<file path="src/rtl/ps2_pkg.sv">
// Shared PS/2 definitions: host-transmit FSM states, keyboard command bytes and device responses.
package ps2_pkg;

    typedef enum logic [2:0] {
        StIdle,
        StInhibit,
        StReq,
        StSend,
        StAck,
        StWaitIdle
    } ps2_tx_state_e;

    localparam logic [7:0] CMD_SET_LEDS = 8'hED;
    localparam logic [7:0] CMD_ECHO     = 8'hEE;
    localparam logic [7:0] CMD_ENABLE   = 8'hF4;
    localparam logic [7:0] CMD_RESET    = 8'hFF;

    localparam logic [7:0] RSP_ACK      = 8'hFA;
    localparam logic [7:0] RSP_RESEND   = 8'hFE;

    function automatic logic odd_parity(input logic [7:0] i_byte);
        return ~^i_byte;
    endfunction

endpackage

</file>
<file path="src/rtl/ps2_line_sync.sv">
// Synchronises the raw PS/2 clock and data pins and flags falling edges of the synced clock.
module ps2_line_sync #(
    parameter int unsigned SYNC_STAGES = 2
) (
    input  logic i_clock,
    input  logic i_reset,
    input  logic i_ps2_clk,
    input  logic i_ps2_data,
    output logic o_clk_sync,
    output logic o_data_sync,
    output logic o_clk_fall
);

    logic [SYNC_STAGES-1:0] r_clk_sync;
    logic [SYNC_STAGES-1:0] r_data_sync;
    logic                   r_clk_prev;

    // Reset to the idle (released, pulled-up) level so reset never fakes an edge.
    always_ff @(posedge i_clock) begin
        if (i_reset) begin
            r_clk_sync  <= '1;
            r_data_sync <= '1;
            r_clk_prev  <= 1'b1;
        end else begin
            r_clk_sync  <= {r_clk_sync[SYNC_STAGES-2:0], i_ps2_clk};
            r_data_sync <= {r_data_sync[SYNC_STAGES-2:0], i_ps2_data};
            r_clk_prev  <= r_clk_sync[SYNC_STAGES-1];
        end
    end

    assign o_clk_sync  = r_clk_sync[SYNC_STAGES-1];
    assign o_data_sync = r_data_sync[SYNC_STAGES-1];
    assign o_clk_fall  = r_clk_prev & ~r_clk_sync[SYNC_STAGES-1];

endmodule

</file>
<file path="src/rtl/ps2_host_tx.sv">
// Host-to-device PS/2 transmitter: inhibits the bus, requests to send, shifts a byte out on
// device clock falls and checks the device acknowledge, with an inter-edge timeout.
module ps2_host_tx
    import ps2_pkg::*;
#(
    parameter int unsigned INHIBIT_CYCLES = 5000,
    parameter int unsigned TIMEOUT_CYCLES = 1000000,
    parameter int unsigned SYNC_STAGES    = 2
) (
    input  logic       i_clock,
    input  logic       i_reset,
    input  logic [7:0] i_tx_data,
    input  logic       i_tx_valid,
    output logic       o_tx_ready,
    output logic       o_tx_busy,
    output logic       o_tx_done,
    output logic       o_tx_error,
    input  logic       i_ps2_clk_in,
    input  logic       i_ps2_data_in,
    output logic       o_ps2_clk_oe,
    output logic       o_ps2_data_oe
);

    localparam int unsigned INH_W = $clog2(INHIBIT_CYCLES + 1);
    localparam int unsigned TO_W  = $clog2(TIMEOUT_CYCLES + 1);
    localparam logic [INH_W-1:0] INH_LAST = INH_W'(INHIBIT_CYCLES - 1);
    localparam logic [TO_W-1:0]  TO_LAST  = TO_W'(TIMEOUT_CYCLES - 1);

    logic w_clk_sync;
    logic w_data_sync;
    logic w_clk_fall;

    ps2_line_sync #(
        .SYNC_STAGES(SYNC_STAGES)
    ) u_line_sync (
        .i_clock    (i_clock),
        .i_reset    (i_reset),
        .i_ps2_clk  (i_ps2_clk_in),
        .i_ps2_data (i_ps2_data_in),
        .o_clk_sync (w_clk_sync),
        .o_data_sync(w_data_sync),
        .o_clk_fall (w_clk_fall)
    );

    ps2_tx_state_e    r_state;
    logic [8:0]       r_shift;
    logic [3:0]       r_bit_cnt;
    logic [INH_W-1:0] r_inh_cnt;
    logic [TO_W-1:0]  r_timeout;
    logic             r_ack_ok;
    logic             r_tx_ready;
    logic             r_tx_busy;
    logic             r_tx_done;
    logic             r_tx_error;
    logic             r_clk_oe;
    logic             r_data_oe;

    always_ff @(posedge i_clock) begin
        if (i_reset) begin
            r_state    <= StIdle;
            r_shift    <= '0;
            r_bit_cnt  <= '0;
            r_inh_cnt  <= '0;
            r_timeout  <= '0;
            r_ack_ok   <= 1'b0;
            r_tx_ready <= 1'b1;
            r_tx_busy  <= 1'b0;
            r_tx_done  <= 1'b0;
            r_tx_error <= 1'b0;
            r_clk_oe   <= 1'b0;
            r_data_oe  <= 1'b0;
        end else begin
            r_tx_done  <= 1'b0;
            r_tx_error <= 1'b0;
            unique case (r_state)
                StIdle: begin
                    // Ready rises one cycle after entering IDLE, so it never overlaps done.
                    r_tx_ready <= 1'b1;
                    if (i_tx_valid && r_tx_ready) begin
                        r_shift    <= {odd_parity(i_tx_data), i_tx_data};
                        r_inh_cnt  <= '0;
                        r_clk_oe   <= 1'b1;
                        r_tx_ready <= 1'b0;
                        r_tx_busy  <= 1'b1;
                        r_state    <= StInhibit;
                    end
                end
                StInhibit: begin
                    if (r_inh_cnt == INH_LAST) begin
                        r_data_oe <= 1'b1;
                        r_state   <= StReq;
                    end else begin
                        r_inh_cnt <= r_inh_cnt + 1'b1;
                    end
                end
                StReq: begin
                    r_clk_oe  <= 1'b0;
                    r_bit_cnt <= '0;
                    r_timeout <= '0;
                    r_state   <= StSend;
                end
                StSend, StAck, StWaitIdle: begin
                    if (r_state == StWaitIdle && w_clk_sync && w_data_sync) begin
                        r_tx_done  <= 1'b1;
                        r_tx_error <= ~r_ack_ok;
                        r_tx_busy  <= 1'b0;
                        r_state    <= StIdle;
                    end else if (w_clk_fall) begin
                        // A fall wins over a simultaneous timeout.
                        r_timeout <= '0;
                        if (r_state == StSend) begin
                            r_bit_cnt <= r_bit_cnt + 1'b1;
                            if (r_bit_cnt == 4'd9) begin
                                r_data_oe <= 1'b0;
                                r_state   <= StAck;
                            end else begin
                                r_data_oe <= ~r_shift[0];
                                r_shift   <= {1'b0, r_shift[8:1]};
                            end
                        end else if (r_state == StAck) begin
                            r_ack_ok <= ~w_data_sync;
                            r_state  <= StWaitIdle;
                        end
                    end else if (r_timeout == TO_LAST) begin
                        r_clk_oe   <= 1'b0;
                        r_data_oe  <= 1'b0;
                        r_tx_done  <= 1'b1;
                        r_tx_error <= 1'b1;
                        r_tx_busy  <= 1'b0;
                        r_state    <= StIdle;
                    end else begin
                        r_timeout <= r_timeout + 1'b1;
                    end
                end
                default: begin
                    r_clk_oe  <= 1'b0;
                    r_data_oe <= 1'b0;
                    r_tx_busy <= 1'b0;
                    r_state   <= StIdle;
                end
            endcase
        end
    end

    assign o_tx_ready    = r_tx_ready;
    assign o_tx_busy     = r_tx_busy;
    assign o_tx_done     = r_tx_done;
    assign o_tx_error    = r_tx_error;
    assign o_ps2_clk_oe  = r_clk_oe;
    assign o_ps2_data_oe = r_data_oe;

endmodule

</file>
<file path="config.mk">
export PLATFORM = asap7
export DESIGN_NAME = ps2_host_tx
export DESIGN_NICKNAME = d
export VERILOG_FILES = /design/src/rtl/ps2_pkg.sv /design/src/rtl/ps2_line_sync.sv /design/src/rtl/ps2_host_tx.sv
export SDC_FILE = /design/constraint.sdc
export NUM_CORES = 1
export LEC_CHECK = 0
export ABC_AREA = 1
export BUFFER_PORTS_ARGS = -buffer_cell BUFx4_ASAP7_75t_R
export CORE_MARGIN = 1.5
export CORE_UTILIZATION = 60
export CORNER = BC
export CTS_CLUSTER_DIAMETER = 40
export DETAILED_ROUTE_END_ITERATION = 8
export GPL_TIMING_DRIVEN = 0
export PLACE_DENSITY_LB_ADDON = 0.08
export SLEW_MARGIN = 10
export SYNTH_ARGS = -nofsm -noshare
export SYNTH_HDL_FRONTEND = slang
export SYNTH_SLANG_ARGS = --single-unit
</file>
<file path="constraint.sdc">
# times in ps, capacitances in fF
create_clock -name i_clock -period 255 [get_ports i_clock]
set_input_delay 12.75 -clock i_clock [delete_from_list [all_inputs] [get_ports i_clock]]
set_output_delay 12.75 -clock i_clock [all_outputs]
set_load 10 [all_outputs]
</file>
==> results of run 1 <==
[state kept, by name, indices dropped and copies added, names as in the netlist]
register	cells
o_ps2_clk_oe	1
o_ps2_data_oe	1
o_tx_busy	1
o_tx_done	1
o_tx_error	1
o_tx_ready	1
r_ack_ok	1
r_bit_cnt	4
r_inh_cnt	13
r_shift	9
r_state	3
r_timeout	20
u_line_sync.r_clk_prev	1
u_line_sync.r_clk_sync	2
u_line_sync.r_data_sync	2
[stage by stage]
step / area, sq um / hold WS [ps] / cells / setup WS [ps] / power [W]
floorplan: 58.67 / 17.30 / 499 / 37.00 / 0.001037
global placement: 62.50 / 30.45 / 588 / 17.32 / 0.001113
detailed placement: 62.50 / 30.71 / 588 / 16.19 / 0.001117
CTS: 65.35 / 3.500 / 617 / 15.16 / 0.001416
global route: 65.35 / 3.263 / 617 / 2.541 / 0.001458
finish: 65.35 / 4.747 / 617 / 13.33 / 0.001410
[cell type report]
| class | count | area, sq um |
|---|---|---|
| multi-input cells | 350 | 36.20 |
| fillers | 520 | 30.18 |
| flip-flops and latches | 61 | 17.79 |
| inverters | 71 | 3.193 |
| repair buffers | 30 | 2.683 |
| well taps | 72 | 2.100 |
| clock buffers | 15 | 1.823 |
| plain buffers | 17 | 1.487 |
| clock inverters | 1 | 0.07290 |
[per-layer routing]
metal	global-route usage	vias up
M1	-	1655
M2	0.1766	2093
M3	0.1584	117
M4	0.01724	25
M5	0.02068	0
M6	0	0
M7	0	-
[worst register-to-register path, stage delays in order, from the launching register on]
cell	delay, ps
DFFHQNx1	53
INVx3	18
NOR2x2	15
NAND2x1	18
NOR3x1	18
INVx2	16
OAI21x1	21
NOR2x2	22
BUFx4f	28
NAND3x1	12
AOI21x1	10
[power groups by stage]
stage	logic, W	registers, W	clock network, W
after global routing	0.000638	0.000499	0.000321
after global placement	0.000603	0.000510	0
after detailed placement	0.000607	0.000510	0
final	0.000608	0.000495	0.000308
after floorplan	0.000530	0.000506	0
after CTS	0.000611	0.000495	0.000310
[cell usage after synthesis (2+ instances only)]
master,n
OR3x1,2
OR5x1,2
NOR2x1,60
NOR2x2,5
AOI21x1,52
INVx2,4
NOR3x1,2
INVx1,66
BUFx6f,2
NAND3x1,14
AND3x1,14
AND2x2,17
OA21x2,13
OR4x1,4
BUFx3,4
NAND2x1,91
DFFHQNx1,61
OAI21x1,23
OR2x2,5
BUFx2,10
AO21x1,23
XOR2x2,19
XNOR2x2,2
[logic make-up after synthesis]
family          after synthesis
flops                        61
buf+inv                      88
compound gates              112
xor+xnor                     21
simple gates                217
[worst max-delay path by stage]
stage	slack, ps	depth (start not counted)	to
3_5_place_dp	16	8	r_inh_cnt[11]$_SDFFE_PP0P_
2_1_floorplan	37	9	r_shift[4]$_SDFFE_PP0P_
5_1_grt	3	10	r_timeout[19]$_SDFFE_PP0P_
6_report	13	10	r_timeout[18]$_SDFFE_PP0P_
4_1_cts	15	10	r_timeout[19]$_SDFFE_PP0P_
3_3_place_gp	17	8	r_inh_cnt[11]$_SDFFE_PP0P_
[placed cells by master (no fill, tap or decap), drive strengths merged]
cell / Yosys / final
INV: 71 / 72
XOR2: 19 / 19
OR2: 5 / 5
DFFHQN: 61 / 61
AND3: 14 / 14
XNOR2: 2 / 2
AND4: 1 / 1
OA21: 13 / 13
AOI21: 52 / 52
NAND2: 91 / 91
OAI21: 23 / 23
AO21: 23 / 23
NAND3: 14 / 14
AND2: 17 / 17
OR4: 4 / 4
OR3: 2 / 2
BUF: 17 / 62
NOR3: 2 / 2
OR5: 2 / 2
NOR2: 65 / 65
AOI211: 1 / 1
[repair_timing]
item / 4_1_cts / 5_1_grt
setup buffers: 0 / 0
hold buffers: 13 / 0
hold endpoints to repair: 11 / 0
==> flow_summary.json, run 1 <==
{
  "cellPowerDensity_nw_per_um2": 21580,
  "synth_top_cell_by_area": "DFFHQNx1",
  "synth_warnings": 1,
  "grt_util_all_layers": 0.07703,
  "drive_gt1_frac": 0.2367,
  "seqPwrFrac": 0.351,
  "intPower_w": 0.0008455,
  "via_count": 3890,
  "r2r_end": "r_timeout[18]$_SDFFE_PP0P_",
  "hp-start": "i_reset",
  "yosys.area_share.adder": 0,
  "pwr-share-comb": 0.431,
  "crit_top_cell": "NOR2x2",
  "initial_core_util": 0.6142,
  "top_layer_used": "M5",
  "synth_top_area_frac": 0.3032,
  "m2_length_um": 421,
  "required_ps": 289,
  "crit_type": "flop to flop",
  "routed_wl_um": 980,
  "maxSlewHeadroom": 0.7340,
  "path_delay_family": "simple AND/OR/NAND/NOR gates",
  "p_sw_w": 0.0005647,
  "cp.buffers_inverters": 3,
  "slowest_stage": "DFFHQNx1",
  "routed_via_density": 6.305,
  "rsz0062_at_grt": "no",
  "p_leak_nw": 40.03,
  "min_path_type": "primary input to flop",
  "dpl.hpwl_um": 756,
  "grt_overflow_total": 0,
  "max_stage_delay_ps": 53,
  "die_h_um": 12.89,
  "fmax_mhz": 4138,
  "cts_resized": 0,
  "route.m3.wl_um": 478,
  "grt_pass1_wl_um": 1692,
  "switching_share": 0.4004,
  "outcome": "completed",
  "seq_area_frac_synth": 0.3032,
  "r2r_start": "r_state[1]$_SDFFE_PP0P_",
  "finalHoldViolations": 0,
  "worstMarginPinSlew_ps": 85.12,
  "htree_levels": 3,
  "peakVddDrop_v": 0.007160,
  "grt_max_degree": 11,
  "clock_sinks": 61,
  "setup_viol": 0,
  "final.setup_skew_ps": 3.716,
  "holdPathStages": 4,
  "synth_cell_type_count": 27,
  "cts-root-buf": "BUFx2",
  "drv_slew": 0,
  "ys_ff_latch": 61,
  "worstSetupStartpointType": "flop",
  "yosys_most_used_dff": "DFFHQNx1",
  "holdPathEnd": "o_tx_done$_SDFF_PP0_",
  "asyncSetResetFlopFracSynth": 0,
  "utilization": 0.6841,
  "synth_comb_area_leader": "simple AND/OR/NAND/NOR gates",
  "syn_area_sq_um": 58.67,
  "layout.nets": 553,
  "cp_cell_sequence": "INVx3 -> NOR2x2 -> NAND2x1 -> NOR3x1 -> INVx2 -> OAI21x1 -> NOR2x2 -> BUFx4f -> NAND3x1 -> AOI21x1",
  "clk_pin_slew_ps": 22,
  "cp_data_arrival_time_ps": 275,
  "diodes": 0,
  "m4_length_um": 57,
  "cts_tree": "built",
  "grt_pass1_vias": 3828,
  "fin_crit_ps": 241.7,
  "cp-end-kind": "flop",
  "reg2reg_depth": 10,
  "clkPwrFrac": 0.218,
  "clock_latency_ps": 45,
  "syn_avg_cell_area_sq_um": 0.1176,
  "die_w_um": 12.89,
  "r2r_slack_ps": 13,
  "drt_pass1_iterations": 3,
  "synth_compound_area_frac": 0.2090,
  "synthesis.nets": 512,
  "numCtsBuffers": 9,
  "fin_crit_sh": 0.9477,
  "drc_errors": 0,
  "cap_violations": 0,
  "netlist_instances": 499,
  "std_cell_rows": 36,
  "fin_setup_tns_ps": 0,
  "gp_congestion": 0.5430,
  "wl_per_cell_um": 1.588,
  "ant_nets": 0,
  "numPortBuffers": 17,
  "drt_iter0_markers": 87,
  "crit_fanout": 10,
  "die_area_sq_um": 166.1,
  "yosys.area_share.simple": 0.3506,
  "synth_xor_area_frac": 0.05741,
  "fp.coreArea_sq_um": 95.53,
  "clk_path_buf_depth": 2,
  "crit_path_start": "r_state[1]$_SDFFE_PP0P_",
  "ioPinCount": 19,
  "area_growth_pct": 11.38,
  "synth_area_leaders": "DFFHQNx1 (30%), NAND2x1 (14%), AOI21x1 (10%), NOR2x1 (8.9%), XOR2x2 (5.2%)"
}
Note: power is estimated with default switching activity, not from simulation.
==> run 2, diff against run 1 <==
- BUFFER_PORTS_ARGS: -buffer_cell BUFx4_ASAP7_75t_R -> -buffer_cell BUFx2_ASAP7_75t_R
- CTS_BUF_LIST: unset -> BUFx16f_ASAP7_75t_R
==> flow_summary.json, run 2 (synthesis gave the netlist of run 1 again) <==
{
  "grt_max_degree": 12,
  "seqPwrFrac": 0.298,
  "cap_violations": 0,
  "fmax_mhz": 4147,
  "fillers": 534,
  "crit_fanout": 10,
  "clk_path_buf_depth": 2,
  "std_cell_rows": 36,
  "drv_slew": 0,
  "die_h_um": 12.89,
  "ioPinCount": 19,
  "min_path_type": "primary input to flop",
  "routed_wl_um": 987,
  "wl_per_cell_um": 1.623,
  "outcome": "finished, violations left",
  "violations": "negative hold slack",
  "fp.coreArea_sq_um": 95.53,
  "die_w_um": 12.89,
  "worstSetupStartpointType": "flop",
  "p_sw_w": 0.0006171,
  "clock_latency_ps": 40,
  "cellPowerDensity_nw_per_um2": 25450,
  "fin_crit_sh": 0.9457,
  "worstMarginPinSlew_ps": 83.01,
  "crit_type": "flop to flop",
  "intPower_w": 0.001067,
  "cp_data_arrival_time_ps": 265,
  "cts-root-buf": "BUFx16f",
  "final.setup_skew_ps": 5.664,
  "p_leak_nw": 41.34,
  "pwr-share-comb": 0.355,
  "cts_resized": 0,
  "diodes": 0,
  "numPortBuffers": 17,
  "grt_pass1_vias": 3729,
  "clock_sinks": 61,
  "layout.nets": 544,
  "switching_share": 0.3664,
  "gp_congestion": 0.5554,
  "cp-end-kind": "flop",
  "drt_iter0_markers": 43,
  "dpl.hpwl_um": 749,
  "drt_pass1_iterations": 2,
  "routed_via_density": 6.332,
  "setup_viol": 0,
  "mostFrequentLayoutCell": "NAND2x1",
  "die_area_sq_um": 166.1,
  "layout_common_cells": "NAND2x1 (91), INVx1 (66), DFFHQNx1 (61)",
  "dp_cells": 588,
  "clk_pin_slew_ps": 8,
  "rsz0062_at_grt": "no",
  "cts_tree": "built",
  "clkPwrFrac": 0.347,
  "ant_nets": 0,
  "utilization": 0.6928,
  "power.total_w": 0.001684,
  "maxSlewHeadroom": 0.7406,
  "via_count": 3850,
  "regMostFlops": "r_timeout",
  "area_growth_pct": 12.80,
  "stdcell_area_sq_um": 66.18,
  "grt_overflow_total": 0,
  "grt_pass1_wl_um": 1690,
  "required_ps": 278,
  "peakVddDrop_v": 0.009602,
  "largest_reg_flops": 20,
  "finalHoldViolations": 1,
  "htree_levels": 3,
  "whs_ps": -0.001665,
  "reg.largest.list": "r_timeout x20, r_inh_cnt x13, r_shift x9",
  "numCtsBuffers": 9,
  "placed_area_sq_um": 62.01,
  "grt_util_all_layers": 0.07802,
  "initial_core_util": 0.6142,
  "fin_setup_tns_ps": 0,
  "fin_crit_ps": 241.2,
  "drive_gt1_frac": 0.2239,
  "final_cells": 608,
  "drc_errors": 0
}
## run 2: changes by cell type in the layout (fill, tap and decap cells not counted), sizes merged
cell	change
BUF	-13
INV	+4
## run 2: metrics by stage
| stage | setup WS, ps | hold slack, ps |
|---|---|---|
| 2_1_floorplan | 37.00 | 17.30 |
| 3_3_place_gp | 18.09 | 28.75 |
| 3_5_place_dp | 17.97 | 28.94 |
| 4_1_cts | 17.45 | 1.019 |
| 5_1_grt | 6.470 | 0.9899 |
| 6_report | 13.84 | -0.001665 |
## run 2: final timing paths
path | start | endpoint | slack [ps] | cells after the start
worst min-delay path | i_reset | o_tx_done$_SDFF_PP0_ | -0.002 | 3
worst max-delay path | r_timeout[0]$_SDFFE_PP0P_ | r_timeout[19]$_SDFFE_PP0P_ | 14 | 9
worst max register to register | r_timeout[0]$_SDFFE_PP0P_ | r_timeout[19]$_SDFFE_PP0P_ | 14 | 9
worst min register to register | u_line_sync.r_data_sync[0]$_SDFF_PP1_ | u_line_sync.r_data_sync[1]$_SDFF_PP1_ | 31 | 1
## run 2: metal layers
| layer | global-route usage | vias to the layer above | routed length, um | share of wire |
|---|---|---|---|---|
| M7 | 0 | - | 0 | 0 |
| M6 | 0 | 0 | 0 | 0 |
| M5 | 0.02388 | 0 | 26 | 0.026 |
| M4 | 0.01796 | 27 | 63 | 0.064 |
| M3 | 0.1568 | 130 | 490 | 0.50 |
| M2 | 0.1802 | 2056 | 407 | 0.41 |
| M1 | - | 1637 | - | - |
## run 2: what timing repair did
item / 4_1_cts / 5_1_grt
endpoints found under the hold margin: 2 / 2
setup buffers: 0 / 0
hold buffers: 2 / 2
## run 2: cell type report
type                       instances  area, sq um  share of cell area
clock inverter                     5       0.3499            0.005288
timing repair buffer              21        1.531             0.02313
sequential                        61        17.79              0.2688
clock buffer                      11        3.528             0.05332
multi-input combinational        350        36.20              0.5470
buffer                            17        1.487             0.02247
inverter                          71        3.193             0.04825
tap                               72        2.100             0.03173
## run 2: critical path, stage by stage (launching register included)
cell	delay (ps)
DFFHQNx1	47
NOR2x1	21
NAND2x1	26
INVx1	16
NAND2x1	20
OAI21x1	20
NOR2x2	22
BUFx4f	26
NAND3x1	10
AOI21x1	9
## run 2: power by group through the flow
stage	clock, W	combinational, W	sequential [W]
final	0.000585	0.000598	0.000501
after global routing	0.000602	0.000628	0.000504
after CTS	0.000589	0.000601	0.000502
after detailed placement	0	0.000597	0.000510
after global placement	0	0.000594	0.000510
after floorplan	0	0.000530	0.000506
==> run 3, diff against run 2 <==
- clock period: 255 -> 240 ps (I/O delays scaled with it)
==> flow_summary.json, run 3 (synthesis gave the netlist of run 1 again) <==
{
  "grt_max_degree": 12,
  "drt_pass1_iterations": 2,
  "grt_util_all_layers": 0.07802,
  "drc_errors": 0,
  "cts-root-buf": "BUFx16f",
  "fin_crit_ps": 232.3,
  "utilization": 0.7010,
  "dp_cells": 588,
  "reg2reg_depth": 9,
  "multiInputGateArea_sq_um": 36.26,
  "fmax_mhz": 4304,
  "grt_pass1_vias": 3729,
  "routed_via_density": 6.333,
  "gp_congestion": 0.5554,
  "setup_viol": 0,
  "clock_sinks": 61,
  "worstSetupStartpointType": "flop",
  "clock_latency_ps": 39,
  "seqCellArea_sq_um": 17.82,
  "via_count": 3901,
  "numPortBuffers": 17,
  "grt_overflow_total": 0,
  "cellPowerDensity_nw_per_um2": 27040,
  "whs_ps": -0.7017,
  "grt_pass1_wl_um": 1690,
  "cp-end-kind": "flop",
  "ioPinCount": 19,
  "std_cell_rows": 36,
  "ant_nets": 0,
  "layout_common_cells": "NAND2x1 (90), INVx1 (66), NOR2x1 (60)",
  "fin_crit_sh": 0.9681,
  "htree_levels": 3,
  "mostFrequentLayoutCell": "NAND2x1",
  "min_path_type": "primary input to flop",
  "reg.largest.list": "r_timeout x20, r_inh_cnt x13, r_shift x9",
  "violations": "negative hold slack",
  "cts_tree": "built",
  "holdPathStages": 3,
  "cap_violations": 0,
  "power.total_w": 0.001811,
  "fp.coreArea_sq_um": 95.53,
  "die_w_um": 12.89,
  "numCtsBuffers": 9,
  "diodes": 0,
  "peakVddDrop_v": 0.01036,
  "drt_iter0_markers": 31,
  "crit_fanout": 7,
  "die_h_um": 12.89,
  "maxSlewHeadroom": 0.8091,
  "wl_per_cell_um": 1.620,
  "fillers": 529,
  "largest_reg_flops": 20,
  "crit_type": "flop to flop",
  "regMostFlops": "r_timeout",
  "final_cells": 616,
  "outcome": "finished, violations left",
  "final.setup_skew_ps": 5.453,
  "finalHoldViolations": 1,
  "required_ps": 265,
  "routed_wl_um": 998,
  "initial_core_util": 0.6142,
  "dpl.hpwl_um": 749,
  "worstMarginPinSlew_ps": 61.10,
  "p_leak_nw": 42.21,
  "layout.nets": 552,
  "clk_path_buf_depth": 2,
  "area_growth_pct": 14.14,
  "drv_slew": 0,
  "clk_pin_slew_ps": 8,
  "die_area_sq_um": 166.1,
  "drive_gt1_frac": 0.2408,
  "cp_data_arrival_time_ps": 258
}
## run 3: cell types whose count changed in the layout (fill, tap and decap cells not counted)
cell      previous run  this run
DFFHQNx2             0         2
NAND2x2              0         1
DFFHQNx1            61        59
BUFx3                4        12
NAND2x1             91        90
## run 3: area by class of cell
class,count,share of cell area
Inverter,71,0.04768
Multi-Input combinational cell,350,0.5415
Timing Repair Buffer,29,0.03331
Tap cell,72,0.03135
Sequential cell,61,0.2661
Buffer,17,0.02221
Clock inverter,5,0.005225
Clock buffer,11,0.05269
## run 3: power breakdown
group	switching (W)	internal, W	total (W)
Clock	0.000199	0.000423	0.000622
Sequential	0.0000486	0.000486	0.000534
Combinational	0.000413	0.000241	0.000655
Total	0.000661	0.00115	0.00181
## run 3: repair_timing
action                                 in CTS  in global routing
hold buffers                                2                  2
setup endpoints to repair                   0                 21
endpoints found under the hold margin       2                  2
setup buffers                               0                  8
gates resized for setup                     0                  3
## run 3: metrics by stage
step	setup TNS (ps)	instance area (sq um)	setup slack [ps]
after CTS	0	66.03	2.449
final	0	66.97	7.651
after global routing	-1.042	66.97	-0.5259
after global placement	0	62.01	3.086
after detailed placement	0	62.01	2.968
after floorplan	0	58.67	22.00
## run 3: metal layers
layer	wire length [um]	vias to the layer above	track usage
M2	414	2084	0.1802
M3	495	135	0.1568
M6	0	0	0
M5	26	0	0.02388
M7	0	-	0
M1	-	1653	-
M4	62	29	0.01796
## run 3: critical path, cell delays in order (launching register included)
cell and delay, ps:
DFFHQNx1 47, NOR2x1 24, NAND2x1 21, NOR2x2 21, NAND2x1 29, INVx2 13
NAND2x1 17, XOR2x2 27, NAND2x1 7, AOI21x1 9
## run 3: path summary, 6_finish.rpt
| kind | start | end | slack (ps) |
|---|---|---|---|
| setup reg to reg | r_timeout[0]$_SDFFE_PP0P_ | r_timeout[17]$_SDFFE_PP0P_ | 8 |
| setup / recovery | r_timeout[0]$_SDFFE_PP0P_ | r_timeout[17]$_SDFFE_PP0P_ | 8 |
| hold / removal | i_reset | o_tx_done$_SDFF_PP0_ | -0.7 |
| hold reg to reg | u_line_sync.r_data_sync[0]$_SDFF_PP1_ | u_line_sync.r_data_sync[1]$_SDFF_PP1_ | 31 |
